===== src/rtl/sync_fifo_prog.sv =====
// Single-clock FIFO with registered occupancy/status, programmable almost-full/almost-empty,
// sticky overflow/underflow flags. Define SYNC_FIFO_FWFT_EN for first-word-fall-through reads.
module sync_fifo_prog #(
  parameter int WIDTH     = 10,
  parameter int DEPTH     = 32,
  parameter int AF_THRESH = 28,
  parameter int AE_THRESH = 4
) (
  input  logic                     clk,
  input  logic                     reset_n,
  input  logic                     wr,
  input  logic [WIDTH-1:0]         datain,
  input  logic                     rd,
  output logic [WIDTH-1:0]         dataout,
  output logic                     valid,
  input  logic                     clr_err,
  output logic                     full,
  output logic                     empty,
  output logic                     almost_full,
  output logic                     almost_empty,
  output logic [$clog2(DEPTH):0]   count,
  output logic                     overflow,
  output logic                     underflow
);

  localparam int ADDRW = $clog2(DEPTH);
  localparam logic [ADDRW:0] AF_CNT = AF_THRESH[ADDRW:0];
  localparam logic [ADDRW:0] AE_CNT = AE_THRESH[ADDRW:0];

  // Parameter sanity, caught at elaboration rather than in silicon.
  if ((DEPTH < 4) || ((DEPTH & (DEPTH - 1)) != 0)) begin : g_bad_depth
    $error("sync_fifo_prog: DEPTH must be a power of 2 and >= 4");
  end
  if ((AF_THRESH < 1) || (AF_THRESH > DEPTH)) begin : g_bad_af
    $error("sync_fifo_prog: AF_THRESH must be in 1..DEPTH");
  end
  if ((AE_THRESH < 0) || (AE_THRESH >= AF_THRESH)) begin : g_bad_ae
    $error("sync_fifo_prog: AE_THRESH must be >= 0 and < AF_THRESH");
  end

  logic [WIDTH-1:0] mem [DEPTH];

  logic [ADDRW:0] wr_ptr;
  logic [ADDRW:0] rd_ptr;
  logic [ADDRW:0] wr_ptr_nxt;
  logic [ADDRW:0] rd_ptr_nxt;
  logic [ADDRW:0] count_nxt;
  logic           full_nxt;
  logic           empty_nxt;
  logic           wr_acc;
  logic           rd_acc;

  // Accept decisions use the registered flags, i.e. the state before the edge.
  assign wr_acc = wr & ~full;
  assign rd_acc = rd & ~empty;

  always_comb begin
    wr_ptr_nxt = wr_ptr + {{ADDRW{1'b0}}, wr_acc};
    rd_ptr_nxt = rd_ptr + {{ADDRW{1'b0}}, rd_acc};
    count_nxt  = wr_ptr_nxt - rd_ptr_nxt;
    full_nxt   = (wr_ptr_nxt[ADDRW] != rd_ptr_nxt[ADDRW]) &&
                 (wr_ptr_nxt[ADDRW-1:0] == rd_ptr_nxt[ADDRW-1:0]);
    empty_nxt  = (wr_ptr_nxt == rd_ptr_nxt);
  end

  always_ff @(posedge clk or negedge reset_n) begin
    if (!reset_n) begin
      wr_ptr       <= '0;
      rd_ptr       <= '0;
      count        <= '0;
      full         <= 1'b0;
      empty        <= 1'b1;
      almost_full  <= 1'b0;
      almost_empty <= 1'b1;
    end else begin
      wr_ptr       <= wr_ptr_nxt;
      rd_ptr       <= rd_ptr_nxt;
      count        <= count_nxt;
      full         <= full_nxt;
      empty        <= empty_nxt;
      almost_full  <= (count_nxt >= AF_CNT);
      almost_empty <= (count_nxt <= AE_CNT);
    end
  end

  // Error flags: a new error in the same cycle wins over clr_err.
  always_ff @(posedge clk or negedge reset_n) begin
    if (!reset_n) begin
      overflow  <= 1'b0;
      underflow <= 1'b0;
    end else begin
      if (wr && full)   overflow <= 1'b1;
      else if (clr_err) overflow <= 1'b0;
      if (rd && empty)  underflow <= 1'b1;
      else if (clr_err) underflow <= 1'b0;
    end
  end

  // Data path storage carries no reset.
  always_ff @(posedge clk) begin
    if (wr_acc) mem[wr_ptr[ADDRW-1:0]] <= datain;
  end

`ifdef SYNC_FIFO_FWFT_EN
  // Head word is presented continuously; rd only acknowledges it.
  assign dataout = empty ? '0 : mem[rd_ptr[ADDRW-1:0]];
  assign valid   = ~empty;
`else
  always_ff @(posedge clk or negedge reset_n) begin
    if (!reset_n) begin
      dataout <= '0;
      valid   <= 1'b0;
    end else begin
      valid <= rd_acc;
      if (rd_acc) dataout <= mem[rd_ptr[ADDRW-1:0]];
    end
  end
`endif

endmodule

===== config.mk =====
export PLATFORM = asap7
export DESIGN_NAME = sync_fifo_prog
export DESIGN_NICKNAME = d
export VERILOG_FILES = /design/src/rtl/sync_fifo_prog.sv
export SDC_FILE = /design/constraint.sdc
export NUM_CORES = 1
export LEC_CHECK = 0
export ABC_CLOCK_PERIOD_IN_PS = 905
export BUFFER_PORTS_ARGS = -buffer_cell BUFx4_ASAP7_75t_R
export CORE_MARGIN = 1.5
export CORE_UTILIZATION = 65
export CORNER = TC
export DETAILED_ROUTE_END_ITERATION = 8
export GPL_ROUTABILITY_DRIVEN = 0
export MAX_ROUTING_LAYER = M5
export PLACE_DENSITY = 0.93
export SETUP_SLACK_MARGIN = 50.0
export SYNTH_ARGS = -nofsm -noshare
export SYNTH_HDL_FRONTEND = slang
export SYNTH_SLANG_ARGS = --single-unit

===== constraint.sdc =====
# times in ps, capacitances in fF
create_clock -name clk -period 905 [get_ports clk]
set_clock_uncertainty 15 [all_clocks]
set_input_delay 90.5 -clock clk [delete_from_list [all_inputs] [get_ports clk]]
set_output_delay 90.5 -clock clk [all_outputs]
set_load 2 [all_outputs]

==> results of run 1 <==
Yosys cell counts:
master,count
DFFHQNx1,320
NAND2x1,288
AO21x1,211
INVx1,205
OA21x2,181
OA211x2,160
BUFx2,153
NOR2x1,146
OR3x1,102
DFFASRHQNx1,35
AO33x2,20
AND3x1,17
AND2x2,16
BUFx3,14
XNOR2x2,13
AND4x1,6
MAJx2,4
XNOR2x1,4
OR4x1,3
AO22x1,2
FAx1,2
OAI21x1,2
OR2x2,2
XOR2x2,2
AND2x4,1
AO21x2,1
AOI21x1,1
INVx2,1
NAND2x2,1
NOR3x1,1
TIEHIx1,1
worst paths after layout:
kind	slack (ps)	end
min in group clk	5	underflow
hold reg to reg	51	mem[10][1]
hold / removal	3	wr_ptr[3]
max in group asynchronous	820	almost_empty
setup / recovery	353	dataout[2]
setup reg to reg	353	dataout[2]
worst register-to-register path: stages (launching register included):
cell and delay, ps:
DFFASRHQNx1 79, BUFx10 45, BUFx24 118, BUFx3 102, OA211x2 63, OR3x1 32
AO33x2 40, OR3x1 31, OA21x2 19
cell families (layout without fill, tap and decap cells):
family | after synthesis | in the layout | synth area share
AO/OA/AOI/OAI | 578 | 578 | 0.2441
XOR/XNOR | 19 | 19 | 0.01280
adder cells (fa/ha/maj) | 6 | 6 | 0.003846
buffers and inverters | 373 | 327 | 0.08822
flip-flops | 355 | 355 | 0.4393
other | 1 | 35 | 0.0001803
AND/OR/NAND/NOR | 583 | 583 | 0.2115
what timing repair did:
action,4_1_cts,5_1_grt
hold buffers,1,0
setup buffers,0,0
endpoints found under the hold margin,33,0
gates resized for setup,0,0
metrics by stage:
stage | hold WS [ps] | instance area (um^2) | cells
2_1_floorplan | 48.64 | 244.1 | 1949
3_3_place_gp | 49.88 | 240.5 | 1969
3_5_place_dp | 50.26 | 240.5 | 1969
4_1_cts | 3.479 | 250.6 | 2044
5_1_grt | 0.07473 | 251.1 | 2045
6_report | 2.944 | 251.1 | 2045
layer usage:
layer  vias up  track usage  wire [um]
M7           -            -          0
M6           0            -          0
M5           0      0.03008        184
M4         181      0.02627        675
M3        1222       0.2403       2432
M2        8843       0.2648       1603
M1        6212            -          -
area by class of cell:
class	count	area share
clock buffers	71	0.03896
clock inverters	3	0.001045
inverters	206	0.03600
multi-input cells	1186	0.4564
flip-flops and latches	355	0.4245
well taps	142	0.01649
tie cells	35	0.006097
repair buffers	47	0.02056
power breakdown:
group / internal, W / switching [W]
Clock: 0.000197 / 0.000164
Combinational: 0.000657 / 0.000561
Sequential: 0.000877 / 0.000155
flip-flops by register name, summed over array words and instances (netlist names), 6 cells and up:
register	cells
count	6
mem	320
dataout	10
rd_ptr	6
wr_ptr	6
==> run_results.csv, run 1 <==
group,metric,value,unit
global_routing,grt_pass1_wl,7625,um
clock_tree,cts.sinks,355,
timing,finalCriticalPeriod,552.1,ps
global_routing,grt_overflow,0,
synth,synth-seq-area-share,0.4393,
synth,avgSynthCellArea,0.1267,um^2
setup_path,path_cells,"BUFx10 -> BUFx24 -> BUFx3 -> OA211x2 -> OR3x1 -> AO33x2 -> OR3x1 -> OA21x2",
clock_tree,cts_htree_levels,2,
setup_path,worstSetupPathType,"register to register",
final_layout,fillers,1679,
setup_path,path_buf_inv,3,
detailed_routing,vias,16460,
clock_tree,cts_tree,"built",
final_layout,finalCoreUtilization,0.6794,
setup_path,critical-path-top-delay-family,"buffers and inverters",
die,chipWidth,22.32,um
detailed_routing,wl,4895,um
synth,synth_top_area_cell,"DFFHQNx1",
detailed_routing,wl_per_cell,2.394,um
setup_path,crit_required,983,ps
timing,tns,0,ps
pwr,fin_total_pwr,0.002612,W
setup_path,crit_fanout,114,
setup_path,slowest_delay,79,ps
synth,syn_area,242.6,um^2
global_routing,grt_pass1_vias,14810,
setup_path,worstSetupPathDepth,8,
die,core_area,369.6,um^2
final_layout,drive_above_1_share,0.2754,
setup_path,end_kind,"register",
die,pin_count,38,
final_layout,diodes,0,
synth,synth.distinct_cells,31,
global_routing,grt_use_total,0.1504,
clock_tree,cts-root-buf,"BUFx4",
setup_path,startpoint_type,"register",
die,die_h,22.32,um
final_layout,fin_nets,1889,
timing,worst_slack,352.9,ps
timing,maxSlewViolCount,0,
pwr,max-vdd-ir-drop,0.003876,V
setup_path,rr_worst_depth,8,
die,row_count,71,
timing,period_share,0.6100,
timing,relSlewSlack,0.1681,
timing,worst_slew_pin_slew,266.2,ps
global_routing,grt_max_degree,201,
timing,fmax,1811,MHz
synth,ys_ff_latch,355,
setup_path,reg2reg_from,"rd_ptr[1]",
detailed_routing,ant_nets,0,
setup_path,crit_top_cell,"OR3x1",
pwr,power.density,10400,nW/um^2
setup_path,cp_slowest_cell,"DFFASRHQNx1",
detailed_routing,drc_errors,0,
pwr,p_leak,195.6,nW
detailed_routing,drtPass1Iterations,5,
place,hpwl,3005,um
final_layout,areaGrowthSynthToFinish,3.492,%
place,post-place-ws,352.6,ps
clock_tree,insertion_delay,101,ps
run,drv_cap,0,
clock_tree,cts_buffers,41,
die,initial_core_util,0.6565,
final_layout,final_cell_mix,"DFFHQNx1 (320), NAND2x1 (288), AO21x1 (211)",
clock_tree,path_clk_slew,17,ps
final_layout,mostFrequentLayoutCell,"DFFHQNx1",
synth,ys_top_cells_by_area,"DFFHQNx1 (38%), NAND2x1 (10%), OA211x2 (7.7%)",
run_status,outcome,"completed",
timing,hold_viol,0,
detailed_routing,viasPerCell,8.048,
hold_path,hold_class,"primary input to asynchronous set/reset pin",
synth,yosys_warnings,1,
detailed_routing,first_iter_violations,546,
final_layout,ff_latch_area,106.6,um^2
synth,netlist_instances,1915,
synth,post-synth-top-area-fraction,0.3846,
timing,setup_viol_count_final,0,
setup_path,arrival,630,ps
setup_path,startpoint,"rd_ptr[1]",
place,io_buffers,37,
clock_tree,clockBufferDepth,3,
timing,grt_setup_unrepaired,"no",
die,dieArea,498.1,um^2
final_layout,multi_input_area,114.6,um^2
(Power assumes the default switching activity.)
==> run 2, diff against run 1 <==
--- a/config.mk
+++ b/config.mk
@@ -5,15 +5,15 @@
 export SDC_FILE = /design/constraint.sdc
 export NUM_CORES = 1
 export LEC_CHECK = 0
-export ABC_CLOCK_PERIOD_IN_PS = 905
+export ABC_CLOCK_PERIOD_IN_PS = 520
 export BUFFER_PORTS_ARGS = -buffer_cell BUFx4_ASAP7_75t_R
 export CORE_MARGIN = 1.5
-export CORE_UTILIZATION = 65
+export CORE_UTILIZATION = 63
 export CORNER = TC
 export DETAILED_ROUTE_END_ITERATION = 8
 export GPL_ROUTABILITY_DRIVEN = 0
 export MAX_ROUTING_LAYER = M5
-export PLACE_DENSITY = 0.93
+export PLACE_DENSITY = 0.91
 export SETUP_SLACK_MARGIN = 50.0
 export SYNTH_ARGS = -nofsm -noshare
 export SYNTH_HDL_FRONTEND = slang
==> constraint.sdc (replaced) <==
# times in ps, capacitances in fF
create_clock -name clk -period 520 [get_ports clk]
set_clock_uncertainty 15 [all_clocks]
set_input_delay 52 -clock clk [delete_from_list [all_inputs] [get_ports clk]]
set_output_delay 52 -clock clk [all_outputs]
set_load 2 [all_outputs]
==> run 2 against run 1 <==
  * Critical path depth down 2
  * Sequential share of layout area down 0.39 points
  * Worst hold slack better by 4.7 ps
  * Via count up 1.6%
  * Die area up 2.7%
  * Core utilization down 1.4 points
  * Cell count up 1.6%
  * Design area up 0.92%
  * Combinational power up 74%
  * Highest routed layer unchanged
==> run_results.csv, run 2 (synthesis results as in run 1) <==
group,metric,value,unit
setup_path,end_kind,"register",
setup_path,startpoint_type,"register",
setup_path,crit_fanout,114,
setup_path,slowest_delay,111,ps
final_layout,final_cell_mix,"DFFHQNx1 (320), NAND2x1 (288), AO21x1 (211)",
die,die_h,22.62,um
setup_path,rr_worst_depth,6,
run_status,outcome,"completed",
final_layout,diodes,0,
place,hpwl,3094,um
pwr,power.density,17970,nW/um^2
timing,setup_viol_count_final,0,
final_layout,fin_nets,1919,
die,row_count,72,
pwr,max-vdd-ir-drop,0.006081,V
detailed_routing,dr_wl_m4,674,um
timing,finalCriticalPeriod,487.4,ps
setup_path,critical-path-top-delay-family,"compound AO/OA/AOI/OAI gates",
detailed_routing,wl_per_cell,2.401,um
timing,period_share,0.9374,
timing,hold_ws,7.604,ps
detailed_routing,wl_m2,1632,um
final_layout,fillers,1709,
pwr,p_seq_frac,0.396,
setup_path,path_buf_inv,1,
setup_path,path_cells,"BUFx10 -> OA211x2 -> OR3x1 -> AO33x2 -> OR3x1 -> OA21x2",
die,initial_core_util,0.6367,
clock_tree,cts-root-buf,"BUFx4",
setup_path,worstSetupPathDepth,6,
setup_path,worstSetupPathType,"register to register",
pwr,p_sw_frac,0.3379,
setup_path,arrival,563,ps
timing,fmax,2052,MHz
clock_tree,cts_htree_levels,2,
final_layout,areaGrowthSynthToFinish,4.441,%
final_layout,fin_area,253.4,um^2
setup_path,critPathCapture,"dataout[2]",
timing,worst_slew_pin_slew,270.9,ps
timing,grt_setup_unrepaired,"no",
clock_tree,cts_tree,"built",
timing,tns,0,ps
timing,relSlewSlack,0.1536,
place,io_buffers,37,
clock_tree,insertion_delay,100,ps
global_routing,grt_use_total,0.1497,
detailed_routing,drc_errors,0,
hold_path,hold_class,"primary input to register",
detailed_routing,drtPass1Iterations,5,
setup_path,startpoint,"rd_ptr[1]",
detailed_routing,m3WireLength,2557,um
pwr,fin_total_pwr,0.004552,W
detailed_routing,ant_nets,0,
die,core_area,381.1,um^2
place,dpl_cell_area,241.9,um^2
clock_tree,cts.sinks,355,
setup_path,crit_top_cell,"OR3x1",
final_layout,mostFrequentLayoutCell,"DFFHQNx1",
global_routing,grt_pass1_vias,14590,
timing,maxSlewViolCount,0,
final_layout,drive_above_1_share,0.2866,
die,dieArea,511.8,um^2
setup_path,r2r_slack,33,ps
pwr,pwr-share-comb,0.467,
pwr,clkPwrFrac,0.138,
detailed_routing,vias,16720,
global_routing,grt_max_degree,115,
clock_tree,clockBufferDepth,3,
clock_tree,path_clk_slew,15,ps
setup_path,cp_slowest_cell,"DFFASRHQNx1",
final_layout,largest_reg_flops,320,
run,drv_cap,0,
die,chipWidth,22.62,um
clock_tree,cts_buffers,41,
detailed_routing,first_iter_violations,491,
setup_path,rr_endpoint,"dataout[2]",
final_layout,finalCoreUtilization,0.6649,
pwr,p_int,0.003014,W
clock_tree,cts_setup_buffers,0,
global_routing,grt_overflow,0,
detailed_routing,viasPerCell,8.052,
detailed_routing,wl,4987,um
setup_path,crit_required,596,ps
global_routing,grt_pass1_wl,7672,um
pwr,p_leak,198.3,nW
setup_path,reg2reg_from,"rd_ptr[1]",
die,pin_count,38,
hold_path,holdPathStages,5,
pwr,switchingPower,0.001538,W
timing,hold_viol,0,
-- run 2: changes by cell type in the layout (fill, tap and decap cells not counted), sizes merged --
| cell | change |
|---|---|
| BUF | +31 |
| INV | -1 |
-- run 2: power by group through the flow --
stage / Combinational (W) / Sequential (W) / Clock (W)
floorplan: 0.00190 / 0.00178 / 0
global placement: 0.00206 / 0.00182 / 0
detailed placement: 0.00209 / 0.00183 / 0
CTS: 0.00210 / 0.00180 / 0.000625
global route: 0.00220 / 0.00182 / 0.000652
finish: 0.00212 / 0.00180 / 0.000627
-- run 2: layout make-up --
class	instances	area, um^2	area share
timing repair buffer	77	7.392	0.02917
tap	144	4.199	0.01657
tie	35	1.531	0.006042
inverter	206	9.040	0.03568
multi-input combinational	1186	114.6	0.4522
clock buffer	72	9.914	0.03913
sequential	355	106.6	0.4206
clock inverter	2	0.1458	0.0005754
-- run 2: metal layers --
layer  vias up  share of wire  track usage
M1        6273              -            -
M2        9056           0.33       0.2657
M7           -              0            -
M4         136           0.14      0.02363
M5           0          0.025      0.02062
M3        1258           0.51       0.2466
M6           0              0            -
-- run 2: how the worst min path moves through the flow --
stage	from	to	slack, ps
after floorplan	reset_n	almost_empty	10
after global placement	mem[10][3]	mem[10][3]	50
after detailed placement	mem[6][1]	mem[6][1]	50
after CTS	datain[6]	mem[0][6]	0.00004
after global routing	clr_err	underflow	3
final	clr_err	underflow	8
-- run 2: stage by stage --
stage               setup WS (ps)  instances
global route                74.63       2077
finish                      32.57       2077
floorplan                   60.39       1949
global placement            101.1       1983
detailed placement          91.53       1983
CTS                         88.51       2075
-- run 2: what timing repair did --
item / 4_1_cts / 5_1_grt
hold buffers: 18 / 2
hold endpoints to repair: 80 / 14
resized for setup: 0 / 0
-- run 2: worst reg2reg max path: cells and delay by family (launching register included) --
kind,cells,stage delay (ps)
compound gates,3,222
flops,1,111
simple gates,2,66
buf+inv,1,66
==> run 3, diff against run 2 <==
--- a/config.mk
+++ b/config.mk
@@ -12,6 +12,7 @@
 export CORNER = TC
 export DETAILED_ROUTE_END_ITERATION = 8
 export GPL_ROUTABILITY_DRIVEN = 0
+export HOLD_SLACK_MARGIN = 12.0
 export MAX_ROUTING_LAYER = M5
 export PLACE_DENSITY = 0.91
 export SETUP_SLACK_MARGIN = 50.0
==> run 3 against run 2 <==
  * Worst hold slack gained 7.7 ps
  * Flip-flop and latch count stayed put
  * Die area unchanged
  * Via count is essentially flat
  * Critical endpoint is now dataout[0]
  * Sequential power is essentially flat
  * Core utilization hardly changed
  * Critical path type unchanged
==> run_results.csv, run 3 (synthesis results as in run 1) <==
group,metric,value,unit
setup_path,crit_required,596,ps
global_routing,grt_use_total,0.1501,
setup_path,cp_slowest_cell,"DFFASRHQNx1",
detailed_routing,wl,4990,um
timing,grt_setup_unrepaired,"no",
pwr,p_leak,198.4,nW
pwr,max-vdd-ir-drop,0.006139,V
timing,hold_viol,0,
hold_path,hold_class,"primary input to register",
timing,relSlewSlack,0.1483,
final_layout,mostFrequentLayoutCell,"DFFHQNx1",
setup_path,critPathCapture,"dataout[0]",
clock_tree,path_clk_slew,16,ps
clock_tree,clockBufferDepth,3,
timing,maxSlewViolCount,0,
final_layout,fillers,1706,
setup_path,end_kind,"register",
global_routing,grt_max_degree,115,
setup_path,worstSetupPathType,"register to register",
die,core_area,381.1,um^2
global_routing,grt_pass1_wl,7692,um
timing,fmax,2046,MHz
setup_path,r2r_slack,31,ps
setup_path,rr_worst_depth,6,
global_routing,grt_pass1_vias,14590,
setup_path,rr_endpoint,"dataout[0]",
detailed_routing,first_iter_violations,481,
final_layout,largest_reg_flops,320,
timing,worst_slew_pin_slew,272.5,ps
final_layout,final_cell_mix,"DFFHQNx1 (320), NAND2x1 (288), AO21x1 (211)",
timing,tns,0,ps
detailed_routing,viasPerCell,8.053,
setup_path,path_buf_inv,1,
final_layout,finalCoreUtilization,0.6651,
setup_path,startpoint_type,"register",
clock_tree,cts_setup_buffers,0,
final_layout,diodes,0,
clock_tree,cts_htree_levels,2,
detailed_routing,vias,16730,
final_layout,fin_nets,1920,
pwr,power.density,17970,nW/um^2
die,initial_core_util,0.6367,
setup_path,crit_fanout,114,
setup_path,crit_top_cell,"OR3x1",
die,die_h,22.62,um
die,pin_count,38,
clock_tree,cts_tree,"built",
setup_path,path_cells,"BUFx10 -> OA211x2 -> OR3x1 -> AO33x2 -> OR3x1 -> OA21x2",
detailed_routing,wl_per_cell,2.401,um
setup_path,arrival,565,ps
detailed_routing,ant_nets,0,
run_status,outcome,"completed",
detailed_routing,drtPass1Iterations,4,
global_routing,grt_overflow,0,
setup_path,slowest_delay,112,ps
final_layout,drive_above_1_share,0.2870,
clock_tree,cts.sinks,355,
clock_tree,cts-root-buf,"BUFx4",
setup_path,reg2reg_from,"rd_ptr[1]",
timing,period_share,0.9397,
final_layout,areaGrowthSynthToFinish,4.471,%
die,row_count,72,
clock_tree,insertion_delay,100,ps
die,chipWidth,22.62,um
place,hpwl,3094,um
setup_path,startpoint,"rd_ptr[1]",
die,dieArea,511.8,um^2
setup_path,worstSetupPathDepth,6,
place,io_buffers,37,
setup_path,critical-path-top-delay-family,"compound AO/OA/AOI/OAI gates",
run,drv_cap,0,
detailed_routing,drc_errors,0,
timing,setup_viol_count_final,0,
timing,finalCriticalPeriod,488.6,ps
clock_tree,cts_buffers,41,
==> run 3: cell types whose count changed in the layout (fill, tap and decap cells not counted) <==
cell	before	now
BUFx2	39	40
==> run 3: worst min-delay path by stage <==
stage	endpoint	start	slack, ps	cells past startpoint
floorplan	almost_empty	reset_n	10	0
global placement	mem[10][3]	mem[10][3]	50	2
detailed placement	mem[6][1]	mem[6][1]	50	2
CTS	wr_ptr[1]	wr	14	4
global route	mem[12][1]	datain[1]	12	3
finish	wr_ptr[1]	wr	15	4
==> run 3: repair_timing <==
action,in CTS,in global routing
hold buffers,21,0
endpoints found under the hold margin,356,0
resized for setup,0,0
==> run 3: area by class of cell <==
type                       count  area, um^2  area share
multi-input combinational   1186       114.6      0.4521
sequential                   355       106.6      0.4205
clock buffer                  72       9.914     0.03912
inverter                     206       9.040     0.03566
timing repair buffer          78       7.465     0.02945
tap                          144       4.199     0.01657
tie                           35       1.531    0.006040
clock inverter                 2      0.1458   0.0005752
==> run 3: power breakdown <==
part | leakage [nW] | total [W] | switching [W] | internal, W
Combinational | 107 | 0.00212 | 0.000982 | 0.00114
Sequential | 78.7 | 0.00180 | 0.000275 | 0.00153
Clock | 12.9 | 0.000629 | 0.000283 | 0.000345
Total | 198 | 0.00455 | 0.00154 | 0.00301
==> run 3: stage by stage <==
stage                     power (W)  setup slack (ps)  hold WS (ps)  instances  cell area, um^2
after CTS                  0.004525             88.51         13.72       2078            253.5
after global placement     0.003873             101.1         50.04       1983            241.9
final                      0.004554             31.35         15.30       2078            253.5
after global routing       0.004672             70.58         12.07       2078            253.5
after floorplan            0.003684             60.39         10.33       1949            244.1
after detailed placement   0.003912             91.53         50.29       1983            241.9
==> run 3: metal layers <==
metal / routed length [um] / global-route usage / vias to the layer above / share of wire
M5: 119 / 0.02031 / 0 / 0.024
M1: - / - / 6274 / -
M2: 1620 / 0.2657 / 9093 / 0.32
M4: 689 / 0.02378 / 128 / 0.14
M6: 0 / - / 0 / 0
M7: 0 / - / - / 0
M3: 2561 / 0.2482 / 1239 / 0.51
==> run 3: worst register-to-register path, delay by kind of cell (launching register included) <==
family	cells	stage delay [ps]
and+or+nand+nor	2	64
DFF	1	112
buffers and inverters	1	65
AOI/OAI and AO/OA	3	225
